**config.mk**
```make
export PLATFORM = ihp-sg13g2
export DESIGN_NAME = obstacle_scheduler_flat
export DESIGN_NICKNAME = d
export VERILOG_FILES = /design/src/rtl/obstacle_scheduler_pkg.sv /design/src/rtl/obstacle_scheduler_if.sv /design/src/rtl/obstacle_scheduler_lfsr8.sv /design/src/rtl/obstacle_scheduler.sv /design/src/flat_wrapper.sv
export SDC_FILE = /design/constraint.sdc
export NUM_CORES = 1
export LEC_CHECK = 0
export BUFFER_PORTS_ARGS = -buffer_cell sg13g2_buf_4
export CAP_MARGIN = 20
export CORE_MARGIN = 20
export CORE_UTILIZATION = 55
export CTS_BUF_LIST = sg13g2_buf_2 sg13g2_buf_4 sg13g2_buf_8
export DETAILED_ROUTE_END_ITERATION = 6
export PLACE_DENSITY = 0.8
export SLEW_MARGIN = 20
export SYNTH_ARGS = -nofsm -noshare
export SYNTH_HDL_FRONTEND = slang
export SYNTH_SLANG_ARGS = --single-unit
```
**constraint.sdc**
```tcl
create_clock -name clk -period 1.53 [get_ports clk]
set_clock_uncertainty 0.05 [all_clocks]
set_input_delay 0.0765 -clock clk [delete_from_list [all_inputs] [get_ports clk]]
set_output_delay 0.0765 -clock clk [all_outputs]
set_load 0.005 [all_outputs]
```
**src/rtl/obstacle_scheduler_pkg.sv**
```systemverilog
`default_nettype none
// ============================================================================
// Module      : dino_pkg
// Description : Shared game-level definitions: scheduler state encoding,
//               obstacle type codes, obstacle geometry, screen/track
//               constants and the LFSR step function.
// Revision    : 1.0 - initial release
// ============================================================================
package dino_pkg;

    // Screen and track geometry, shared by obstacle, dino and collision blocks
    localparam int c_screen_width  = 640;
    localparam int c_screen_height = 480;
    localparam int c_ground_y      = 400;
    localparam int c_air_y         = 340;

    // Obstacle geometry in pixels
    localparam int c_cactus_width  = 20;
    localparam int c_cactus_height = 40;
    localparam int c_pter_width    = 40;
    localparam int c_pter_height   = 24;

    // Game / scheduler state encoding, visible on the state output
    typedef enum logic [1:0] {
        ST_IDLE = 2'd0,
        ST_RUN  = 2'd1,
        ST_DEAD = 2'd2
    } sched_state_e;

    // Obstacle type codes carried by spawn_type
    typedef enum logic [1:0] {
        OBS_CACTUS      = 2'd0,
        OBS_PTER_AIR    = 2'd1,
        OBS_PTER_GROUND = 2'd2
    } obs_type_e;

    // One step of the 8-bit Fibonacci LFSR, polynomial x^8+x^6+x^5+x^4+1.
    // A nonzero state never maps to zero, so the sequence cannot lock up.
    function automatic logic [7:0] lfsr8_next(input logic [7:0] cur);
        logic fb;
        fb = cur[7] ^ cur[5] ^ cur[4] ^ cur[3];
        return {cur[6:0], fb};
    endfunction

    // Reduce a random byte to an obstacle type code (0..2)
    function automatic logic [1:0] pick_type(input logic [7:0] rnd);
        logic [7:0] rem;
        rem = rnd % 8'd3;
        return rem[1:0];
    endfunction

endpackage : dino_pkg
`default_nettype wire

```
**src/rtl/obstacle_scheduler_if.sv**
```systemverilog
`default_nettype none
// ============================================================================
// Module      : obstacle_scheduler_if
// Description : Bundle between the game FSM / obstacle slots (master) and the
//               obstacle scheduler (slave).
// Revision    : 1.0 - initial release
// ============================================================================
interface obstacle_scheduler_if;

    logic        start;          // start/restart pulse
    logic        frame_tick;     // one pulse per game frame
    logic        collision;      // dino hit an obstacle
    logic [1:0]  slot_active;    // bit i high while slot i is on screen
    logic [9:0]  slot0_h;        // slot 0 right-edge x
    logic [9:0]  slot1_h;        // slot 1 right-edge x
    logic [1:0]  spawn;          // one-hot spawn command per slot
    logic [1:0]  spawn_type;     // obstacle type, valid with spawn
    logic [5:0]  obstacle_hvel;  // common horizontal velocity
    logic [15:0] score;          // frames survived
    logic [1:0]  state;          // IDLE / RUN / DEAD

    modport master (
        output start, frame_tick, collision, slot_active, slot0_h, slot1_h,
        input  spawn, spawn_type, obstacle_hvel, score, state
    );

    modport slave (
        input  start, frame_tick, collision, slot_active, slot0_h, slot1_h,
        output spawn, spawn_type, obstacle_hvel, score, state
    );

endinterface : obstacle_scheduler_if
`default_nettype wire

```
**src/rtl/obstacle_scheduler_lfsr8.sv**
```systemverilog
`default_nettype none
// ============================================================================
// Module      : lfsr8
// Description : Free-running 8-bit Fibonacci LFSR with a parameterised,
//               nonzero reset seed. Advances every clock.
// Revision    : 1.0 - initial release
// ============================================================================
module lfsr8
    import dino_pkg::*;
#(
    parameter logic [7:0] SEED = 8'hA5
) (
    input  logic       clk,
    input  logic       rst,
    output logic [7:0] o_lfsr
);

    logic [7:0] r_lfsr_q;
    logic [7:0] w_lfsr_d;

    // Next pseudo-random value
    always_comb begin
        w_lfsr_d = lfsr8_next(r_lfsr_q);
    end

    // Shift register, reloaded with the seed on reset
    always_ff @(posedge clk) begin
        if (rst) begin
            r_lfsr_q <= SEED;
        end else begin
            r_lfsr_q <= w_lfsr_d;
        end
    end

    assign o_lfsr = r_lfsr_q;

endmodule : lfsr8
`default_nettype wire

```
**src/rtl/obstacle_scheduler.sv**
```systemverilog
`default_nettype none
// ============================================================================
// Module      : obstacle_scheduler
// Description : Sequences two obstacle slots on the shared track: decides
//               spawn timing and type, enforces the spawn gap, ramps the
//               common velocity and freezes the track on collision.
// Revision    : 1.0 - initial release
// ============================================================================
module obstacle_scheduler
    import dino_pkg::*;
#(
    parameter int         SCREEN_WIDTH = c_screen_width,
    parameter int         MIN_GAP      = 200,
    parameter int         MIN_DELAY    = 20,
    parameter int         BASE_VEL     = 5,
    parameter int         MAX_VEL      = 12,
    parameter int         RAMP_TICKS   = 600,
    parameter logic [7:0] LFSR_SEED    = 8'hA5
) (
    input  logic                 clk,
    input  logic                 rst,
    obstacle_scheduler_if.slave  bus
);

    // Delay counter must hold MIN_DELAY plus a 6-bit random extension
    localparam int c_delay_w = $clog2(MIN_DELAY + 64);
    localparam int c_ramp_w  = $clog2(RAMP_TICKS + 1);

    localparam logic [9:0]           c_gap_limit = 10'(SCREEN_WIDTH - MIN_GAP);
    localparam logic [5:0]           c_base_vel  = 6'(BASE_VEL);
    localparam logic [5:0]           c_max_vel   = 6'(MAX_VEL);
    localparam logic [c_delay_w-1:0] c_min_delay = c_delay_w'(MIN_DELAY);
    localparam logic [c_ramp_w-1:0]  c_ramp_last = c_ramp_w'(RAMP_TICKS - 1);

    logic [7:0]           w_lfsr;

    sched_state_e         r_state_q,      w_state_d;
    logic [1:0]           r_spawn_q,      w_spawn_d;
    logic [1:0]           r_spawn_type_q, w_spawn_type_d;
    logic [5:0]           r_hvel_q,       w_hvel_d;
    logic [15:0]          r_score_q,      w_score_d;
    logic [c_delay_w-1:0] r_delay_q,      w_delay_d;
    logic [c_ramp_w-1:0]  r_ramp_q,       w_ramp_d;
    logic                 r_last_slot_q,  w_last_slot_d;

    logic                 w_slot_free;
    logic                 w_target;
    logic [9:0]           w_last_h;
    logic                 w_gap_ok;

    lfsr8 #(
        .SEED   (LFSR_SEED)
    ) u_lfsr (
        .clk    (clk),
        .rst    (rst),
        .o_lfsr (w_lfsr)
    );

    // Spawn eligibility: a free slot exists and the last spawned obstacle has
    // either left the screen or travelled far enough from the right edge
    always_comb begin
        w_slot_free = (bus.slot_active != 2'b11);
        w_target    = bus.slot_active[0];
        w_last_h    = r_last_slot_q ? bus.slot1_h : bus.slot0_h;
        w_gap_ok    = !bus.slot_active[r_last_slot_q] || (w_last_h <= c_gap_limit);
    end

    // Next-state and datapath updates for the IDLE/RUN/DEAD controller
    always_comb begin
        w_state_d      = r_state_q;
        w_spawn_d      = 2'b00;
        w_spawn_type_d = r_spawn_type_q;
        w_hvel_d       = r_hvel_q;
        w_score_d      = r_score_q;
        w_delay_d      = r_delay_q;
        w_ramp_d       = r_ramp_q;
        w_last_slot_d  = r_last_slot_q;

        case (r_state_q)
            ST_IDLE: begin
                w_hvel_d = c_base_vel;
                if (bus.start) begin
                    w_state_d = ST_RUN;
                    w_score_d = 16'd0;
                    w_ramp_d  = '0;
                    w_delay_d = c_min_delay;
                end
            end

            ST_RUN: begin
                // Collision wins over both frame updates and spawn decisions
                if (bus.collision) begin
                    w_state_d = ST_DEAD;
                    w_hvel_d  = 6'd0;
                end else if (bus.frame_tick) begin
                    if (r_score_q != 16'hFFFF) begin
                        w_score_d = r_score_q + 16'd1;
                    end

                    if (r_ramp_q == c_ramp_last) begin
                        w_ramp_d = '0;
                        if (r_hvel_q < c_max_vel) begin
                            w_hvel_d = r_hvel_q + 6'd1;
                        end
                    end else begin
                        w_ramp_d = r_ramp_q + 1'b1;
                    end

                    if (r_delay_q != '0) begin
                        w_delay_d = r_delay_q - 1'b1;
                    end else if (w_slot_free && w_gap_ok) begin
                        w_spawn_d      = w_target ? 2'b10 : 2'b01;
                        w_spawn_type_d = pick_type(w_lfsr);
                        w_last_slot_d  = w_target;
                        w_delay_d      = c_min_delay + c_delay_w'(w_lfsr[5:0]);
                    end
                end
            end

            ST_DEAD: begin
                w_hvel_d = 6'd0;
                if (bus.start) begin
                    w_state_d = ST_RUN;
                    w_hvel_d  = c_base_vel;
                    w_score_d = 16'd0;
                    w_ramp_d  = '0;
                    w_delay_d = c_min_delay;
                end
            end

            default: begin
                w_state_d = ST_IDLE;
                w_hvel_d  = c_base_vel;
            end
        endcase
    end

    // Controller registers; reset also drops any spawn pulse about to issue
    always_ff @(posedge clk) begin
        if (rst) begin
            r_state_q      <= ST_IDLE;
            r_spawn_q      <= 2'b00;
            r_spawn_type_q <= 2'd0;
            r_hvel_q       <= c_base_vel;
            r_score_q      <= 16'd0;
            r_delay_q      <= '0;
            r_ramp_q       <= '0;
            r_last_slot_q  <= 1'b0;
        end else begin
            r_state_q      <= w_state_d;
            r_spawn_q      <= w_spawn_d;
            r_spawn_type_q <= w_spawn_type_d;
            r_hvel_q       <= w_hvel_d;
            r_score_q      <= w_score_d;
            r_delay_q      <= w_delay_d;
            r_ramp_q       <= w_ramp_d;
            r_last_slot_q  <= w_last_slot_d;
        end
    end

    assign bus.spawn         = r_spawn_q;
    assign bus.spawn_type    = r_spawn_type_q;
    assign bus.obstacle_hvel = r_hvel_q;
    assign bus.score         = r_score_q;
    assign bus.state         = r_state_q;

endmodule : obstacle_scheduler
`default_nettype wire
```
**src/flat_wrapper.sv**
```systemverilog
// flat-port wrapper written by rule: the top's interface ports become plain ports
module obstacle_scheduler_flat import dino_pkg::*;
#(
    parameter int         SCREEN_WIDTH = c_screen_width,
    parameter int         MIN_GAP      = 200,
    parameter int         MIN_DELAY    = 20,
    parameter int         BASE_VEL     = 5,
    parameter int         MAX_VEL      = 12,
    parameter int         RAMP_TICKS   = 600,
    parameter logic [7:0] LFSR_SEED    = 8'hA5
)
  (clk, rst, bus_start, bus_frame_tick, bus_collision, bus_slot_active, bus_slot0_h, bus_slot1_h, bus_spawn, bus_spawn_type, bus_obstacle_hvel, bus_score, bus_state);
  obstacle_scheduler_if bus_i ();
  input  logic clk;
  input  logic rst;
  input wire logic [$bits(bus_i.start)-1:0] bus_start;
  input wire logic [$bits(bus_i.frame_tick)-1:0] bus_frame_tick;
  input wire logic [$bits(bus_i.collision)-1:0] bus_collision;
  input wire logic [$bits(bus_i.slot_active)-1:0] bus_slot_active;
  input wire logic [$bits(bus_i.slot0_h)-1:0] bus_slot0_h;
  input wire logic [$bits(bus_i.slot1_h)-1:0] bus_slot1_h;
  output wire logic [$bits(bus_i.spawn)-1:0] bus_spawn;
  output wire logic [$bits(bus_i.spawn_type)-1:0] bus_spawn_type;
  output wire logic [$bits(bus_i.obstacle_hvel)-1:0] bus_obstacle_hvel;
  output wire logic [$bits(bus_i.score)-1:0] bus_score;
  output wire logic [$bits(bus_i.state)-1:0] bus_state;
  assign bus_i.start = bus_start;
  assign bus_i.frame_tick = bus_frame_tick;
  assign bus_i.collision = bus_collision;
  assign bus_i.slot_active = bus_slot_active;
  assign bus_i.slot0_h = bus_slot0_h;
  assign bus_i.slot1_h = bus_slot1_h;
  assign bus_spawn = bus_i.spawn;
  assign bus_spawn_type = bus_i.spawn_type;
  assign bus_obstacle_hvel = bus_i.obstacle_hvel;
  assign bus_score = bus_i.score;
  assign bus_state = bus_i.state;
  obstacle_scheduler #(.SCREEN_WIDTH(SCREEN_WIDTH), .MIN_GAP(MIN_GAP), .MIN_DELAY(MIN_DELAY), .BASE_VEL(BASE_VEL), .MAX_VEL(MAX_VEL), .RAMP_TICKS(RAMP_TICKS), .LFSR_SEED(LFSR_SEED)) u_core (.clk(clk), .rst(rst), .bus(bus_i));
endmodule
```
# After elaboration in Yosys (flattened, before gate mapping)
# Cells that the tools add are included.
word_totals:
  wordCells: 83
  in_bits: 27
  out_inout_bits: 28
  reg_bits: 54
op_classes:
  eq_ne: 14
  n_mux: 29
  n_lt_le_gt_ge: 3
  add_sub_neg: 5
  bitwise: 8
  div_mod_pow: 1
  n_reduce_logical: 14
op_table:
  columns: ["operator", "count"]
  rows:
  - ["two-way mux 16 bit", 4]
  - ["two-way mux 10 bit", 5]
  - ["two-way mux 7 bit", 5]
  - ["one-hot mux 16 bit (2 select lines)", 1]
  - ["two-way mux 6 bit", 4]
  - ["one-hot mux 10 bit (2 select lines)", 1]
  - ["adder 16 x 1 -> 16 bit (second input constant)", 1]
  - ["!= test 16 bit (second input constant)", 1]
  - ["AND reduction 5 bit", 3]
  - ["one-hot mux 7 bit (2 select lines)", 1]
  - ["one-hot mux 6 bit (2 select lines)", 1]
  - ["adder 10 x 1 -> 10 bit (second input constant)", 1]
  - ["equality test 10 bit (second input constant)", 1]
  - ["<= comparator 10 x 9 -> 1 bit (second input constant)", 1]
  - ["modulo 8 x 2 -> 8 bit (second input constant)", 1]
  - ["!= test 2 bit (second input constant)", 4]
  - ["adder 5 x 6 -> 7 bit (first input constant)", 1]
  - ["nonzero test 7 bit", 1]
  - ["subtractor 7 x 1 -> 7 bit (second input constant)", 1]
  - ["adder 6 x 1 -> 6 bit (second input constant)", 1]
  - ["less-than comparator 6 x 4 -> 1 bit (second input constant)", 1]
  - ["two-way mux 2 bit", 3]
  - ["!= test 3 x 2 -> 1 bit (second input constant)", 2]
  - ["OR reduction 6 bit", 1]
  - ["other kinds (20)", 28]

# Depth between registers and ports, before layout
depth:
  word_depth: 10
  mapped_depth: 8
  depth_no_buf: 7

# Cells and area by module
# A second synthesis with hierarchy kept.
hier_totals:
  hier_cells: 405
  area_unflattened_um2: 6081.5
by_module_without_submodules:
  columns: ["module", "instances", "seq_area_each_um2", "cells_per_inst", "area_per_inst_um2"]
  rows:
  - ["obstacle_scheduler", 1, 2253.5, 378, 5509.9]
  - ["lfsr8", 1, 391.9, 27, 571.5]

# Worst setup path after synthesis
# OpenSTA, ideal clock, no wires.
synth_path:
  path_type: "reg-to-reg"
  from: "register u_core.r_state_q[0] (netlist: u_core.bus.state[0])"
  to: "register u_core.r_score_q[12] (netlist: u_core.bus.score[12])"
  slack_ns: 0.114
  t_arrival_ns: 1.243
  synth_period_minus_slack_ns: 1.416
  required_time_ns: 1.358
  setup_time_ns: 0.122
  n_path_buf: 0
  stages_incl_launch_ff: 8
  cell_sequence: "dfrbpq_1 > nor2b_2 > a22oi_1 > nor4_2 > and3_2 > nand3_1 > xor2_1 > nor2_1"
synth_between:
  elab_chain_len: 4
  word_cells_on_any_way: 11
  classes_between: "eq/ne: 6; mux: 1; reduce/logical: 4"
synth_rtl:
  columns: ["element", "line_no", "source"]
  rows:
  - ["from (decl)", "obstacle_scheduler.sv:37", "sched_state_e r_state_q, w_state_d;"]
  - ["from (signal assigned)", "obstacle_scheduler.sv:150", "r_state_q <= w_state_d;"]
  - ["equality test 2 bit or logical NOT 2 bit (tied branches)", "obstacle_scheduler.sv:79", "case (r_state_q)"]
  - ["OR reduction 2 bit (no line)", null, null]
  - ["!= test 2 x 1 -> 1 bit (no line) or nonzero test 2 bit (tied branches)", null, null]
  - ["AND reduction 5 bit (no line)", null, null]
  - ["to (signal assigned)", "obstacle_scheduler.sv:154", "r_score_q <= w_score_d;"]
  - ["to (decl)", "obstacle_scheduler.sv:41", "logic [15:0] r_score_q, w_score_d;"]
# Parallel ways exist; a longest one is shown, timed or not.
# A chain may end at the register's enable or synchronous reset.

# Worst setup path in the final report
layout_path:
  from: "input port bus_collision"
  to: "register u_core.r_score_q[12] (netlist: u_core.bus.score[12])"
layout_between:
  elab_chain_len: 2
layout_rtl:
  columns: ["element", "line_no", "source"]
  rows:
  - ["from (decl)", "flat_wrapper.sv:18", "input wire logic [$bits(bus_i.collision)-1:0] bus_collision;"]
  - ["!= test 2 bit (no line)", null, null]
  - ["AND reduction 5 bit (no line)", null, null]
# No other way between the ends.

==> metrics.md <==
| Metric | Value |
|---|---|
| Status | completed |
| Syn. warnings | 1 |
| Chip Height | 139.3 um |
| Root buf cell | buf_4 |
| H-tree depth | 3 |
| First-pass GRT wire length | 15.78 mm |
| Crit end category | register |
| Post-synth top area share | 48.75% |
| Hold Path Depth | 4 |
| Slew headroom | 87.90% |
| # setup viols final | 0 |
| Tightest Hold Check Type | in2reg |
| Synth area leader | dfrbpq_1 |
| Cells after DPL | 463 |
| CP Data Arrival Time | 1.51 ns |
| Gr usage total | 7.113% |
| DP Worst Slack | 0.1067 ns |
| WL per Instance | 20.67 um |
| Grt total ovfl | 0 |
| Min-delay src | bus_start |
| Worst-skew pair later-pin latency | 0.23 ns |
| Worst-margin pin slew | 0.3033 ns |
| Worst R2R Path Depth | 8 |
| Yosys reg bits | 54 |
| Metal3 wire length | 4.464 mm |
| Core ar. | 9344 um2 |
| Final WS setup | 0.08729 ns |
| Post-synthesis mux area share | 2.006% |
| Compound-gate portion of the synthesized area | 10.76% |
| Mapped cell area | 5427 um2 |
| Comb pwr share | 11.7% |
| Metal4 WL | 283 um |
| NetSw | 0.0004833 W |
| Total power density per cell area | 405.2 nW/um2 |
| TritonCTS Buffers | 9 |
| Via-to-Cell Ratio | 5.453 |
| Achievable Freq | 693.1 MHz |
| Overall power | 0.002800 W |
| Final core occ | 73.94% |
| Synth Flop Type | dfrbpq_1 |
| Netlist cell types | 31 |
| CTS tree | built |
| Internal | 0.002316 W |
| Vias in the first global route | 2580 |
| Worst R2R Setup Slack | 0.11 ns |
| Maximum VDD drop | 4102 uV |
| Maxcap violations | 0 |
| CP required | 1.59 ns |
| P&R area growth vs syn | 27.32% |
| Well tap count | 0 |
| Final Hold Fails | 0 |
| Flop pwr share | 70.2% |
| Worst R2R End | u_core.r_delay_q[4]$_SDFFE_PP0P_ |
| Diode count | 0 |
| # DRC | 0 |
| Post-DP HPWL | 7.934 mm |
| Slew Limit Fails | 0 |
| Final ANT Viol Nets | 0 |
| Reg2reg start | u_core.r_delay_q[0]$_SDFFE_PP0P_ |
| CP startpoint kind | input port |
| Simple-gate share of the synthesized area | 27.95% |
| Non-filler cells, final | 479 |
| Clock Tree Buf Depth | 2 |
| Synth area leaders | dfrbpq_1, nor2_1, xor2_1 |
| Routability cong. | 0.5518 |
| I/O pin count | 55 |
| 1st-pass router iterations | 4 |
| Xor/xnor share of the synthesized area | 7.489% |
| Max-fanout violation count | 0 |
| Final wirelength | 9.901 mm |
| Die area | 19410 um2 |
| Critical path type | in2reg |
| Clock sink total | 54 |
| Crit. Startpoint | bus_collision |
| DRT iter0 DRCs | 153 |
| Die extent in x | 139.3 um |
| Final nets | 506 |
| Initial Util | 58.08% |
| Pin count of the biggest net entering global routing | 9 |
| Worst hold path endpoint | u_core.bus.state[1]$_SDFFE_PP0P_ |
| Post-route clock period utilization | 94.29% |
| Initial antenna violation count | 0 |
| Most frequent cell after synthesis | dfrbpq_1 |
| Net Sw Frac | 17.26% |
| Crit-path max FO | 5 |
| PortBufs | 54 |
| Post-synthesis sequential area ratio | 48.75% |
| Via Count | 2612 |
| Most instantiated cells after synthesis | dfrbpq_1, nor2_1, nand2_1 |
| Post-Syn Instances | 344 |
| Row count | 25 |
| Layout cell share with drive strength beyond 1 | 15.45% |
| Syn Area/Cell | 15.78 um2 |
| Clock share of power | 18.1% |
| WL Metal2 | 5.154 mm |
| CTS clk-pin slew, worst paths | 0.05 ns |
| Largest family of logic cells by synthesized area | simple AND/OR/NAND/NOR gates |
| Minimum clock period | 1.443 ns |
| Pleak | 186.6 nW |
| Fill count | 452 |
==> cells by family (layout without fill, tap and decap cells) <==
kind of cell    Yosys count  after routing
compound gates           57             57
xor+xnor                 28             28
buf+inv                  25            107
flops                    54             54
mux                       6              6
other cells               1             54
simple gates            173            173
==> stage by stage <==
| step | hold slack [ns] | TNS, ns | instance area (um2) |
|---|---|---|---|
| global placement | 0.1821 | 0 | 6682 |
| CTS | 0.04027 | 0 | 6873 |
| finish | 0.05313 | 0 | 6909 |
| global route | 0.05202 | -0.007255 | 6909 |
| floorplan | 0.08522 | 0 | 5812 |
| detailed placement | 0.1791 | 0 | 6682 |
==> power by group through the flow <==
stage | logic, W | registers [W] | clock network [W]
after floorplan | 0.000215 | 0.00198 | 0
after global placement | 0.000304 | 0.00199 | 0
after detailed placement | 0.000312 | 0.00199 | 0
after CTS | 0.000319 | 0.00196 | 0.000528
after global routing | 0.000364 | 0.00197 | 0.000574
final | 0.000328 | 0.00197 | 0.000506
==> sequential cells by signal (all words and copies together), names as in the netlist <==
name	flops
u_core.u_lfsr.o_lfsr	8
u_core.bus.state	2
u_core.r_ramp_q	10
u_core.r_delay_q	7
u_core.r_last_slot_q	1
u_core.bus.spawn_type	2
u_core.bus.obstacle_hvel	6
u_core.bus.spawn	2
u_core.bus.score	16
==> repair_timing <==
action,in CTS,in global routing
endpoints found under the setup margin,0,9
resized for setup,0,2
hold buffers,3,0
hold endpoints to repair,5,0
setup buffers,0,2
==> routing by layer <==
| metal | global-route usage, % | part of all wire (%) |
|---|---|---|
| Metal2 | 17.93 | 52 |
| Metal3 | 11.32 | 45 |
| Metal5 | 0 | 0 |
| Metal4 | 0 | 2.9 |
==> cell usage in the layout (no fill, tap or decap), types with 20 or more instances in the layout <==
| master | instances |
|---|---|
| dfrbpq_1 | 54 |
| nor2_1 | 46 |
| a21oi_1 | 22 |
| buf_1 | 21 |
| tiehi | 54 |
| buf_4 | 64 |
| nand3_1 | 20 |
| nand2_1 | 28 |
==> cell type report <==
| class | count | area [um2] | share of cell area [%] |
|---|---|---|---|
| Clock buffer | 9 | 130.6 | 1.891 |
| Clock inverter | 2 | 10.89 | 0.1576 |
| Inverter | 14 | 76.20 | 1.103 |
| Multi-Input combinational cell | 264 | 2627 | 38.03 |
| Sequential cell | 54 | 2645 | 38.29 |
| Tie cell | 54 | 391.9 | 5.672 |
| Timing Repair Buffer | 82 | 1027 | 14.86 |
==> worst max path at each step <==
stage / to / slack, ns / depth (start not counted)
CTS: u_core.bus.score[12]$_SDFFE_PP0P_ / 0.07 / 9
detailed placement: u_core.bus.obstacle_hvel[2]$_SDFFE_PP1P_ / 0.11 / 7
global placement: u_core.bus.obstacle_hvel[2]$_SDFFE_PP1P_ / 0.12 / 7
finish: u_core.bus.score[12]$_SDFFE_PP0P_ / 0.09 / 10
floorplan: u_core.bus.score[12]$_SDFFE_PP0P_ / 0.11 / 7
global route: u_core.bus.spawn_type[1]$_SDFFE_PP0P_ / -0.007 / 8
==> critical path: stages <==
cell           delay [ns]
dlygate4sd3_1        0.37
buf_4                0.09
nor2b_1              0.12
a22oi_1              0.09
buf_4                0.10
nor4_2               0.19
and3_2               0.21
nand3_1              0.10
xor2_1               0.11
nor2_1               0.05
No activity file was read; power rests on OpenSTA's default activity.
